[config.mk]
export PLATFORM = ihp-sg13g2
export DESIGN_NAME = video_chunk_fetcher
export DESIGN_NICKNAME = d
export VERILOG_FILES = /design/src/rtl/video_chunk_fetcher.sv
export SDC_FILE = /design/constraint.sdc
export NUM_CORES = 1
export LEC_CHECK = 0
export ABC_AREA = 0
export BUFFER_PORTS_ARGS = -buffer_cell sg13g2_buf_2
export CAP_MARGIN = 15
export CORE_ASPECT_RATIO = 0.6
export CORE_MARGIN = 20
export CORE_UTILIZATION = 30
export DETAILED_ROUTE_END_ITERATION = 6
export PLACE_DENSITY = 0.62
export SLEW_MARGIN = 15
export SYNTH_ARGS = -nofsm -noshare
export SYNTH_HDL_FRONTEND = slang
export SYNTH_SLANG_ARGS = --single-unit
[constraint.sdc]
create_clock -name scalerClock -period 3.32 [get_ports scalerClock]
set_clock_uncertainty 0.2 [all_clocks]
set_input_delay 0.498 -clock scalerClock [delete_from_list [all_inputs] [get_ports scalerClock]]
set_output_delay 0.498 -clock scalerClock [all_outputs]
set_load 0.1 [all_outputs]
[src/rtl/video_chunk_fetcher.sv]
// rtl/video_chunk_fetcher.sv - requester end of the video pipeline chunk protocol
//
// Purpose: on each line request, issues chunk requests {vPos, chunkNum} into
// the pipeline request FIFO. Drains returned RGB565 pixels from the response
// FIFO and writes them, in order, into a line buffer at their hPos.
//
// Ports:
//   scalerClock            sole clock
//   resetN                 synchronous active-low reset
//   lineRequest            pulse: fetch line lineNum (chunksPerLine chunks)
//   lineNum[10:0]          vPos of line to fetch, sampled with lineRequest
//   chunksPerLine[6:0]     chunks in the line (0..64), sampled with lineRequest
//   busy                   line fetch in progress
//   lineDone               pulse: last pixel of line written
//   lineRequestDropped     pulse: lineRequest arrived while busy
//   requestFifoWriteEnable push request
//   requestFifoFull        request FIFO full
//   requestFifoWriteData   {vPos, chunkNum}
//   responseFifoReadEnable pop pixel
//   responseFifoEmpty      response FIFO empty
//   responseFifoReadData   pixel, valid the cycle after a pop
//   lineBufferWriteEnable  line buffer write strobe
//   lineBufferWriteAddress hPos of the pixel being written
//   lineBufferWriteData    pixel being written
module video_chunk_fetcher #(
  parameter int CHUNK_BITS      = 5,
  parameter int MAX_OUTSTANDING = 4
) (
  input  logic                  scalerClock,
  input  logic                  resetN,
  input  logic                  lineRequest,
  input  logic [10:0]           lineNum,
  input  logic [6:0]            chunksPerLine,
  output logic                  busy,
  output logic                  lineDone,
  output logic                  lineRequestDropped,
  output logic                  requestFifoWriteEnable,
  input  logic                  requestFifoFull,
  output logic [21-CHUNK_BITS:0] requestFifoWriteData,
  output logic                  responseFifoReadEnable,
  input  logic                  responseFifoEmpty,
  input  logic [15:0]           responseFifoReadData,
  output logic                  lineBufferWriteEnable,
  output logic [10:0]           lineBufferWriteAddress,
  output logic [15:0]           lineBufferWriteData
);

  localparam int CHUNKNUM_BITS = 11 - CHUNK_BITS;

  localparam logic [0:0] IDLE  = 1'b0;
  localparam logic [0:0] FETCH = 1'b1;

  logic [0:0]  state_q, state_d;
  logic [10:0] line_q, line_d;
  logic [6:0]  chunks_q, chunks_d;
  logic [6:0]  issued_q, issued_d;
  logic [11:0] read_q, read_d;
  logic [3:0]  outst_q, outst_d;
  logic        busy_q, busy_d;
  logic        zero_done_q, zero_done_d;
  logic        dropped_q, dropped_d;
  logic        lb_we_q, lb_we_d;
  logic [10:0] lb_addr_q, lb_addr_d;

  logic [11:0] total_pixels;
  logic        pop_ends_chunk;
  logic        line_complete;
  logic [CHUNKNUM_BITS-1:0] chunk_num;

  // 12 bits so a 64-chunk line (2048 pixels) is representable without wrap.
  assign total_pixels = 12'(chunks_q) << CHUNK_BITS;
  assign chunk_num    = CHUNKNUM_BITS'(issued_q);

  assign requestFifoWriteEnable = (state_q == FETCH) && !requestFifoFull &&
                                  (issued_q < chunks_q) &&
                                  (outst_q < 4'(MAX_OUTSTANDING));
  assign requestFifoWriteData   = {line_q, chunk_num};

  assign responseFifoReadEnable = (state_q == FETCH) && !responseFifoEmpty &&
                                  (read_q < total_pixels);

  // The pop that consumes the last pixel of a chunk frees one outstanding slot.
  assign pop_ends_chunk = responseFifoReadEnable && (&read_q[CHUNK_BITS-1:0]);

  // Completion is flagged in the same cycle as the final line buffer write.
  assign line_complete = (state_q == FETCH) && lb_we_q &&
                         ({1'b0, lb_addr_q} == (total_pixels - 12'd1));

  assign busy                   = busy_q;
  assign lineDone               = zero_done_q | line_complete;
  assign lineRequestDropped     = dropped_q;
  assign lineBufferWriteEnable  = lb_we_q;
  assign lineBufferWriteAddress = lb_addr_q;
  assign lineBufferWriteData    = responseFifoReadData;

  always_comb begin
    state_d     = state_q;
    line_d      = line_q;
    chunks_d    = chunks_q;
    issued_d    = issued_q;
    read_d      = read_q;
    outst_d     = outst_q;
    busy_d      = busy_q;
    zero_done_d = 1'b0;
    dropped_d   = 1'b0;
    lb_we_d     = responseFifoReadEnable;
    lb_addr_d   = responseFifoReadEnable ? read_q[10:0] : lb_addr_q;

    case (state_q)
      IDLE: begin
        if (lineRequest) begin
          line_d   = lineNum;
          chunks_d = chunksPerLine;
          issued_d = 7'd0;
          read_d   = 12'd0;
          outst_d  = 4'd0;
          if (chunksPerLine == 7'd0) begin
            zero_done_d = 1'b1;
          end else begin
            state_d = FETCH;
            busy_d  = 1'b1;
          end
        end
      end
      FETCH: begin
        if (requestFifoWriteEnable) issued_d = issued_q + 7'd1;
        if (responseFifoReadEnable) read_d = read_q + 12'd1;
        case ({requestFifoWriteEnable, pop_ends_chunk})
          2'b10:   outst_d = outst_q + 4'd1;
          2'b01:   outst_d = outst_q - 4'd1;
          default: outst_d = outst_q;
        endcase
        // Requests during a fetch (including the lineDone cycle) are refused.
        if (lineRequest) dropped_d = 1'b1;
        if (line_complete) begin
          state_d = IDLE;
          busy_d  = 1'b0;
        end
      end
      default: state_d = IDLE;
    endcase
  end

  always_ff @(posedge scalerClock) begin
    if (!resetN) begin
      state_q     <= IDLE;
      line_q      <= 11'd0;
      chunks_q    <= 7'd0;
      issued_q    <= 7'd0;
      read_q      <= 12'd0;
      outst_q     <= 4'd0;
      busy_q      <= 1'b0;
      zero_done_q <= 1'b0;
      dropped_q   <= 1'b0;
      lb_we_q     <= 1'b0;
      lb_addr_q   <= 11'd0;
    end else begin
      state_q     <= state_d;
      line_q      <= line_d;
      chunks_q    <= chunks_d;
      issued_q    <= issued_d;
      read_q      <= read_d;
      outst_q     <= outst_d;
      busy_q      <= busy_d;
      zero_done_q <= zero_done_d;
      dropped_q   <= dropped_d;
      lb_we_q     <= lb_we_d;
      lb_addr_q   <= lb_addr_d;
    end
  end

endmodule

==> impl_metrics.json, run 1 <==
{
  "grt_setup_unrepaired": "no",
  "yosysWarnings": 1,
  "viasPerCell": 5.20,
  "path_class": "flip-flop to output port",
  "ys_seq_area_share_pct": 49.3,
  "seqCellArea_mm2": 0.00279,
  "start_util_pct": 31.3,
  "cts_buffer_depth": 2,
  "finish.instance_area_mm2": 0.00717,
  "tns_ns": 0,
  "grt_pass1_vias": 2558,
  "whs_ns": 0.0845,
  "place_inst": 444,
  "htree_levels": 4,
  "use_metal4_pct": 0,
  "multi_input_area_mm2": 0.00250,
  "synth-simple-area-share_pct": 24.3,
  "overflow": 0,
  "reg2reg_slack_ns": 1.35,
  "clock-sinks": 57,
  "routed_wl_um": 11300,
  "worst_pin_slew_ns": 0.350,
  "wl_metal2_um": 5390,
  "synth_xor_area_share_pct": 5.89,
  "cp-end-kind": "output port",
  "nFillCells": 1136,
  "critPathRequiredTime_ns": 2.62,
  "fanout_violations": 1,
  "wl_per_cell_um": 24.1,
  "crit_fanout": 7,
  "max_freq_mhz": 426,
  "p_sw_mw": 0.377,
  "grt_pass1_wl_um": 17600,
  "min_path_type": "flip-flop to flip-flop",
  "dr.pass1.iters": 4,
  "post-route-min-period_ns": 2.35,
  "setup_ws_ns": 0.972,
  "comb_power_share_pct": 6.6,
  "dr_wl_metal4_um": 148,
  "power.density_mw_per_mm2": 293,
  "cts_resized": 0,
  "seq_power_share_pct": 45.9,
  "synthMuxAreaShare_pct": 5.16,
  "synth_comb_area_leader": "simple AND/OR/NAND/NOR gates",
  "dr_wl_metal3_um": 5730,
  "cts_tree": "built",
  "fin_crit_sh_pct": 70.7,
  "drive_above_1_share_pct": 16.5,
  "final_cell_mix": "dfrbpq_1, tiehi, buf_2",
  "ctsRootBufferMaster": "buf_8",
  "slew_viol_final": 0,
  "core_area_mm2": 0.0181,
  "syn_area_mm2": 0.00567,
  "cp_cell_sequence": "or4_1 -> xor2_1 -> a21oi_1 -> nand2b_1 -> nor4_1 -> or2_1 -> buf_2",
  "switching_share_pct": 18.0,
  "grt_most_used_layer": "Metal2",
  "cts_made_buffers": 17,
  "taps": 0,
  "ys_types": 32,
  "final-hold-violation-count": 0,
  "postCtsSetupBuffers": 0,
  "drt-initial-drc-count": 104,
  "gp_congestion": 0.510,
  "grt_util_all_layers_pct": 4.98,
  "cp-start-kind": "flip-flop",
  "setup_violations": 0,
  "row_count": 27,
  "worstPathArrival_ns": 1.65,
  "dpl.hpwl_um": 8850,
  "dieWidth_um": 217,
  "port_buffers": 56,
  "syn2layout_area_growth_pct": 26.4,
  "syn_avg_cell_area_um2": 16.1,
  "ys.flop_type": "dfrbpq_1",
  "grt_max_degree": 17,
  "die_h_um": 146,
  "syn_inst": 353,
  "slowest_stage": "or4_1",
  "slowest_delay_ns": 0.28,
  "fin_nets": 502,
  "pwr-share-clk_pct": 47.5,
  "p_leak_nw": 722,
  "metal3_usage_pct": 9.48,
  "synth_compound_area_share_pct": 8.74,
  "maxSlewHeadroom_pct": 86.1,
  "die-area_mm2": 0.0318,
  "ys_ff_latch": 57,
  "metal2_usage_pct": 10.5,
  "violations": "max-fanout violations",
  "instances_no_fill": 468,
  "insertedDiodeCount": 0,
  "vias": 2435,
  "final_antenna_net_count": 0,
  "clock_latency_ns": 0.29,
  "max_cap_violations": 0,
  "ios": 89,
  "antenna_found_initial": 0,
  "ir_drop_uv": 4340,
  "p_int_mw": 1.72,
  "clk_pin_slew_ns": 0.03,
  "route.detailed.drc": 0,
  "place_ws_ns": 1.16,
  "dpl_cell_area_mm2": 0.00638,
  "postCtsHoldBufs": 0,
  "status": "complete, but fails checks"
}
==> worst paths after layout <==
check | startpoint | end | depth (start not counted)
max reg2reg | chunks_q[4] | outst_q[1] | 9
min | busy | busy | 2
min reg2reg | busy | busy | 2
max | chunks_q[1] | lineDone | 7
==> layer usage <==
metal	share of wire (%)	vias to the layer above
Metal5	0	-
Metal4	1.3	0
Metal3	51	38
Metal2	48	1025
Metal1	-	1372
==> synthesized netlist by cell type, types with 2 or more instances <==
| master | number | area share, % |
|---|---|---|
| and3_1 | 4 | 0.90 |
| buf_8 | 2 | 0.83 |
| nor2b_2 | 2 | 0.45 |
| nand2_1 | 50 | 6.4 |
| nor3_1 | 8 | 1.3 |
| o21ai_1 | 16 | 2.6 |
| a21o_1 | 3 | 0.67 |
| mux2_1 | 14 | 4.5 |
| nor2b_1 | 10 | 1.6 |
| inv_1 | 9 | 0.86 |
| or2_1 | 3 | 0.48 |
| xnor2_1 | 10 | 2.6 |
| and2_1 | 16 | 2.6 |
| a221oi_1 | 4 | 1.0 |
| dfrbpq_1 | 57 | 49 |
| or3_1 | 2 | 0.45 |
| xor2_1 | 13 | 3.3 |
| nor4_1 | 3 | 0.58 |
| nand3_1 | 9 | 1.4 |
| buf_1 | 31 | 4.0 |
| nand2b_1 | 17 | 2.7 |
| buf_2 | 2 | 0.32 |
| nand4_1 | 5 | 0.96 |
| a21oi_1 | 28 | 4.5 |
| nor2_1 | 26 | 3.3 |
| buf_4 | 2 | 0.51 |
| or4_1 | 2 | 0.51 |
==> flip-flops by register name, summed over array words and instances, names as in the netlist <==
register / count
zero_done_q: 1
read_q: 12
line_q: 11
lineRequestDropped: 1
chunks_q: 7
lineBufferWriteEnable: 1
outst_q: 4
issued_q: 7
state_q: 1
lineBufferWriteAddress: 11
busy: 1
==> per-stage QoR <==
| stage | total power [mW] | utilization, % |
|---|---|---|
| 2_1_floorplan | 1.11 | - |
| 3_3_place_gp | 1.11 | 35.3 |
| 3_5_place_dp | 1.11 | 35.3 |
| 4_1_cts | 2.12 | 39.6 |
| 5_1_grt | 2.16 | 39.6 |
| 6_report | 2.10 | 39.6 |
==> critical path: cells and delay by family, from the launching register on <==
family	cells	cell delay, ns
xor gates and xnor gates	1	0.10
buffers and inverters	1	0.22
AOI/OAI and AO/OA	1	0.08
DFF	1	0.25
and+or+nand+nor	4	0.71
==> cells by family after synthesis <==
kind of cell	count (synthesis)
AO/OA/AOI/OAI	51
flip-flops	57
AND/OR/NAND/NOR	160
XOR/XNOR	23
other	1
buffers and inverters	46
multiplexers	15
==> layout make-up <==
cell class              count  area share [%]
clock inverters             7           0.532
clock buffers              17            10.5
flip-flops and latches     57            39.0
tie cells                  57            5.77
repair buffers             72            8.71
inverters                   9           0.684
multi-input cells         249            34.9
==> power by group through the flow <==
stage	sequential, mW	combinational [mW]	clock (mW)
5_1_grt	0.965	0.153	1.05
2_1_floorplan	0.998	0.114	0
4_1_cts	0.964	0.139	1.01
6_report	0.964	0.139	0.996
3_5_place_dp	0.972	0.139	0
3_3_place_gp	0.971	0.136	0
Power figures use the tool's default switching activity.
==> inputs of run 2 (changes only) <==
- clock period: 3.32 -> 2.2 ns (I/O delays scaled with it)
==> run 2 against run 1 <==
The run still ends with max-fanout violations unresolved. Non-clock buffer count is 17 higher. Power rose by 52%. First-iteration DRC count rose by 6.7%. Final cell count rose by 3.6%. Worst hold slack got worse by 0.061 ns. Register-to-register slack lost 1.1 ns. Clock power up 51%. Die area stayed put. Highest routed layer is now Metal5. Critical path type unchanged. Sequential power grew 50%. Cell area up 3.5%.
==> impl_metrics.json, run 2 (synthesis results as in run 1) <==
{
  "power.density_mw_per_mm2": 429,
  "status": "complete, but fails checks",
  "maxSlewHeadroom_pct": 84.8,
  "violations": "max-fanout violations",
  "dpl.hpwl_um": 9040,
  "setup_violations": 0,
  "min_path_type": "input port to flip-flop",
  "finalPower_mw": 3.18,
  "port_buffers": 56,
  "worstPathArrival_ns": 1.50,
  "largest_register_ffs": 12,
  "grt_pass1_vias": 2775,
  "dieWidth_um": 217,
  "ir_drop_uv": 9200,
  "cp-end-kind": "output port",
  "fin_crit_sh_pct": 92.2,
  "post-route-min-period_ns": 2.03,
  "grt_pass1_wl_um": 18200,
  "max_freq_mhz": 493,
  "p_leak_nw": 710,
  "grt_setup_unrepaired": "no",
  "path_class": "flip-flop to output port",
  "insertedDiodeCount": 0,
  "overflow": 0,
  "final_antenna_net_count": 0,
  "clock-sinks": 57,
  "critPathRequiredTime_ns": 1.67,
  "worst_pin_slew_ns": 0.381,
  "core_area_mm2": 0.0181,
  "taps": 0,
  "cp-start-kind": "flip-flop",
  "ctsRootBufferMaster": "buf_8",
  "antenna_found_initial": 0,
  "fanout_violations": 1,
  "viasPerCell": 5.38,
  "cts_buffer_depth": 2,
  "max_cap_violations": 0,
  "final_cell_mix": "dfrbpq_1, tiehi, buf_2",
  "vias": 2607,
  "die_h_um": 146,
  "clk_pin_slew_ns": 0.03,
  "start_util_pct": 31.3,
  "route.detailed.drc": 0,
  "grt_util_all_layers_pct": 5.08,
  "die-area_mm2": 0.0318,
  "cts_tree": "built",
  "htree_levels": 4,
  "syn2layout_area_growth_pct": 30.9,
  "fin_nets": 519,
  "slew_viol_final": 0,
  "crit_fanout": 6,
  "grt_max_degree": 17,
  "whs_ns": 0.0239,
  "clock_latency_ns": 0.30,
  "gp_congestion": 0.511,
  "wl_per_cell_um": 24.1,
  "drt-initial-drc-count": 111,
  "regMostFlops": "read_q",
  "ios": 89,
  "final-hold-violation-count": 0,
  "tns_ns": 0,
  "cts_made_buffers": 17,
  "drive_above_1_share_pct": 16.5,
  "dr.pass1.iters": 5,
  "row_count": 27,
  "routed_wl_um": 11700
}
[run 2: cell count changes in the layout (fill, tap and decap cells not counted)]
cell | previous run | this run
dlygate4sd3_1 | 0 | 12
nor4_1 | 3 | 2
buf_2 | 56 | 57
buf_4 | 0 | 1
nor4_2 | 0 | 1
buf_1 | 16 | 19
[run 2: area by class of cell]
cell class | instances | area [um2]
Tie cell | 57 | 414
Timing Repair Buffer | 89 | 865
Clock inverter | 7 | 38.1
Fill cell | 1119 | 10700
Clock buffer | 17 | 749
Sequential cell | 57 | 2790
Inverter | 9 | 49.0
Multi-Input combinational cell | 249 | 2510
[run 2: timing repair]
item                                    CTS  global route
endpoints found under the hold margin     7             5
hold buffers                              7             5
setup buffers                             0             0
resized for setup                         0             2
endpoints found under the setup margin    0             1
[run 2: per-stage QoR]
| step | instances | setup WS, ns | util [%] | instance area, um2 |
|---|---|---|---|---|
| final | 485 | 0.171 | 41.0 | 7420 |
| after global routing | 485 | 0.00219 | 41.0 | 7420 |
| after CTS | 480 | 0.0350 | 40.5 | 7320 |
| after detailed placement | 449 | 0.327 | 35.5 | 6420 |
| after global placement | 449 | 0.371 | 35.5 | 6420 |
| after floorplan | 409 | 0.187 | - | 6070 |
[run 2: path summary, 6_finish.rpt]
| check | start | end | slack (ns) | cells past startpoint |
|---|---|---|---|---|
| max | chunks_q[0] | lineDone | 0.17 | 7 |
| min | lineNum[1] | line_q[1] | 0.02 | 3 |
| min reg2reg | line_q[9] | line_q[9] | 0.10 | 2 |
| max reg2reg | state_q | read_q[9] | 0.28 | 7 |
[run 2: report_power, final]
| part | switching, mW | internal, mW |
|---|---|---|
| combinational | 0.147 | 0.0803 |
| clock | 0.407 | 1.10 |
| sequential | 0.0185 | 1.44 |
[run 2: metal layers]
metal,vias to the layer above,wire (um),global-route usage [%]
Metal2,1166,5540,10.8
Metal3,31,5980,9.59
Metal1,1408,-,-
Metal5,-,24,0
Metal4,2,119,0
[run 2: critical path: stages, from the launching register on]
cell      delay [ns]
dfrbpq_1        0.23
or4_1           0.27
xor2_1          0.09
a21oi_1         0.07
nand2b_1        0.10
nor4_2          0.17
or2_1           0.11
buf_4           0.16
==> inputs of run 3 (changes only) <==
- CTS_CLUSTER_DIAMETER: default -> 40
- PLACE_DENSITY: 0.62 -> 0.6
==> run 3 against run 2 <==
The run still ends with max-fanout violations unresolved. Core utilization increased by 0.050 points. Clock power barely moved. Wire length about the same. Non-clock buffer count up 2. Worst hold slack lost 0.0074 ns. Sequential power is essentially flat. Sequential share of layout area about the same. Critical path depth unchanged. Critical endpoint unchanged. Highest routed layer is now Metal4.
==> impl_metrics.json, run 3 (synthesis results as in run 1) <==
{
  "status": "complete, but fails checks",
  "violations": "max-fanout violations",
  "row_count": 27,
  "crit_family": "simple AND/OR/NAND/NOR gates",
  "cp_cell_sequence": "or4_1 -> xor2_1 -> a21oi_1 -> nand2b_1 -> nor4_2 -> or2_1 -> buf_4",
  "routed_wl_um": 11700,
  "crit_buf_inv": 1,
  "gp_congestion": 0.516,
  "nFillCells": 1102,
  "grt_pass1_wl_um": 18300,
  "max_freq_mhz": 486,
  "taps": 0,
  "p_leak_nw": 714,
  "clk_pin_slew_ns": 0.03,
  "clock_latency_ns": 0.29,
  "ir_drop_uv": 11500,
  "wl_per_cell_um": 23.9,
  "clock-sinks": 57,
  "route.detailed.drc": 0,
  "final_cell_mix": "dfrbpq_1, tiehi, buf_2",
  "cts_buffer_depth": 2,
  "cp-start-kind": "flip-flop",
  "drt-initial-drc-count": 126,
  "finalPower_mw": 3.19,
  "overflow": 0,
  "grt_max_degree": 17,
  "postCtsSetupBuffers": 0,
  "grt_setup_unrepaired": "no",
  "largest_register_ffs": 12,
  "worst_pin_slew_ns": 0.343,
  "worstPathArrival_ns": 1.53,
  "dr.pass1.iters": 5,
  "slowest_delay_ns": 0.28,
  "crit_fanout": 6,
  "cts_made_buffers": 17,
  "path_class": "flip-flop to output port",
  "use_metal4_pct": 0.0559,
  "insertedDiodeCount": 0,
  "max_cap_violations": 0,
  "final_util_pct": 41.1,
  "start_util_pct": 31.3,
  "metal3_usage_pct": 9.63,
  "power.density_mw_per_mm2": 429,
  "core_area_mm2": 0.0181,
  "metal2_usage_pct": 10.8,
  "setup_violations": 0,
  "dpl.hpwl_um": 8990,
  "cp-end-kind": "output port",
  "grt_pass1_vias": 2742,
  "instances_no_fill": 487,
  "whs_ns": 0.0166,
  "critPathRequiredTime_ns": 1.67,
  "slew_viol_final": 0,
  "viasPerCell": 5.27,
  "min_path_type": "input port to flip-flop",
  "cts_tree": "built",
  "die-area_mm2": 0.0318,
  "fanout_violations": 1,
  "fin_nets": 521,
  "regMostFlops": "read_q",
  "dieWidth_um": 217,
  "drive_above_1_share_pct": 16.2,
  "port_buffers": 56,
  "grt_util_all_layers_pct": 5.10,
  "grt_most_used_layer": "Metal2",
  "ctsRootBufferMaster": "buf_8",
  "slowest_stage": "or4_1",
  "post-route-min-period_ns": 2.06,
  "antenna_found_initial": 0,
  "place_inst": 452,
  "htree_levels": 4,
  "ios": 89,
  "die_h_um": 146,
  "final-hold-violation-count": 0,
  "syn2layout_area_growth_pct": 31.1,
  "tns_ns": 0,
  "fin_crit_sh_pct": 93.6,
  "final_antenna_net_count": 0,
  "vias": 2567,
  "maxSlewHeadroom_pct": 86.3
}
==> run 3: cell count changes in the layout (fill, tap and decap cells not counted), sizes merged <==
| cell | change |
|---|---|
| buf | +3 |
| dlygate4sd3 | -1 |
==> run 3: path summary, 6_finish.rpt <==
check	cells after the start	end	start	slack, ns
worst max-delay path	7	lineDone	chunks_q[0]	0.14
worst max register to register	8	lineBufferWriteAddress[4]	chunks_q[1]	0.36
worst min-delay path	3	line_q[9]	lineNum[9]	0.02
worst min register to register	2	busy	busy	0.09
==> run 3: area by class of cell <==
type	instances	area [um2]	share of cell area, %
multi-input combinational	249	2510	33.8
clock buffer	17	749	10.1
inverter	9	49.0	0.660
sequential	57	2790	37.6
timing repair buffer	91	875	11.8
clock inverter	7	38.1	0.513
tie	57	414	5.57
==> run 3: worst min-delay path, stage by stage <==
cell	delay, ns
buf_2	0.06
nand2_1	0.03
a21oi_1	0.05
==> run 3: metrics by stage <==
stage,setup WS (ns),cell area [um2]
after floorplan,0.187,6070
after global placement,0.342,6440
after detailed placement,0.322,6440
after CTS,0.0462,7410
after global routing,0.00855,7430
final,0.141,7430
==> run 3: timing repair <==
item | 4_1_cts | 5_1_grt
gates cloned | 0 | 0
setup endpoints to repair | 1 | 2
resized for setup | 1 | 2
pin swaps | 0 | 0
hold buffers | 11 | 0
hold endpoints to repair | 13 | 0
==> run 3: report_power, final <==
group	internal, mW	switching [mW]
Clock	1.09	0.412
Combinational	0.0804	0.148
Sequential	1.44	0.0179
Total	2.61	0.578
==> run 3: per-layer routing <==
layer	vias up	wire, um
Metal2	1138	5580
Metal4	0	91
Metal3	20	5990
Metal5	-	0
Metal1	1409	-
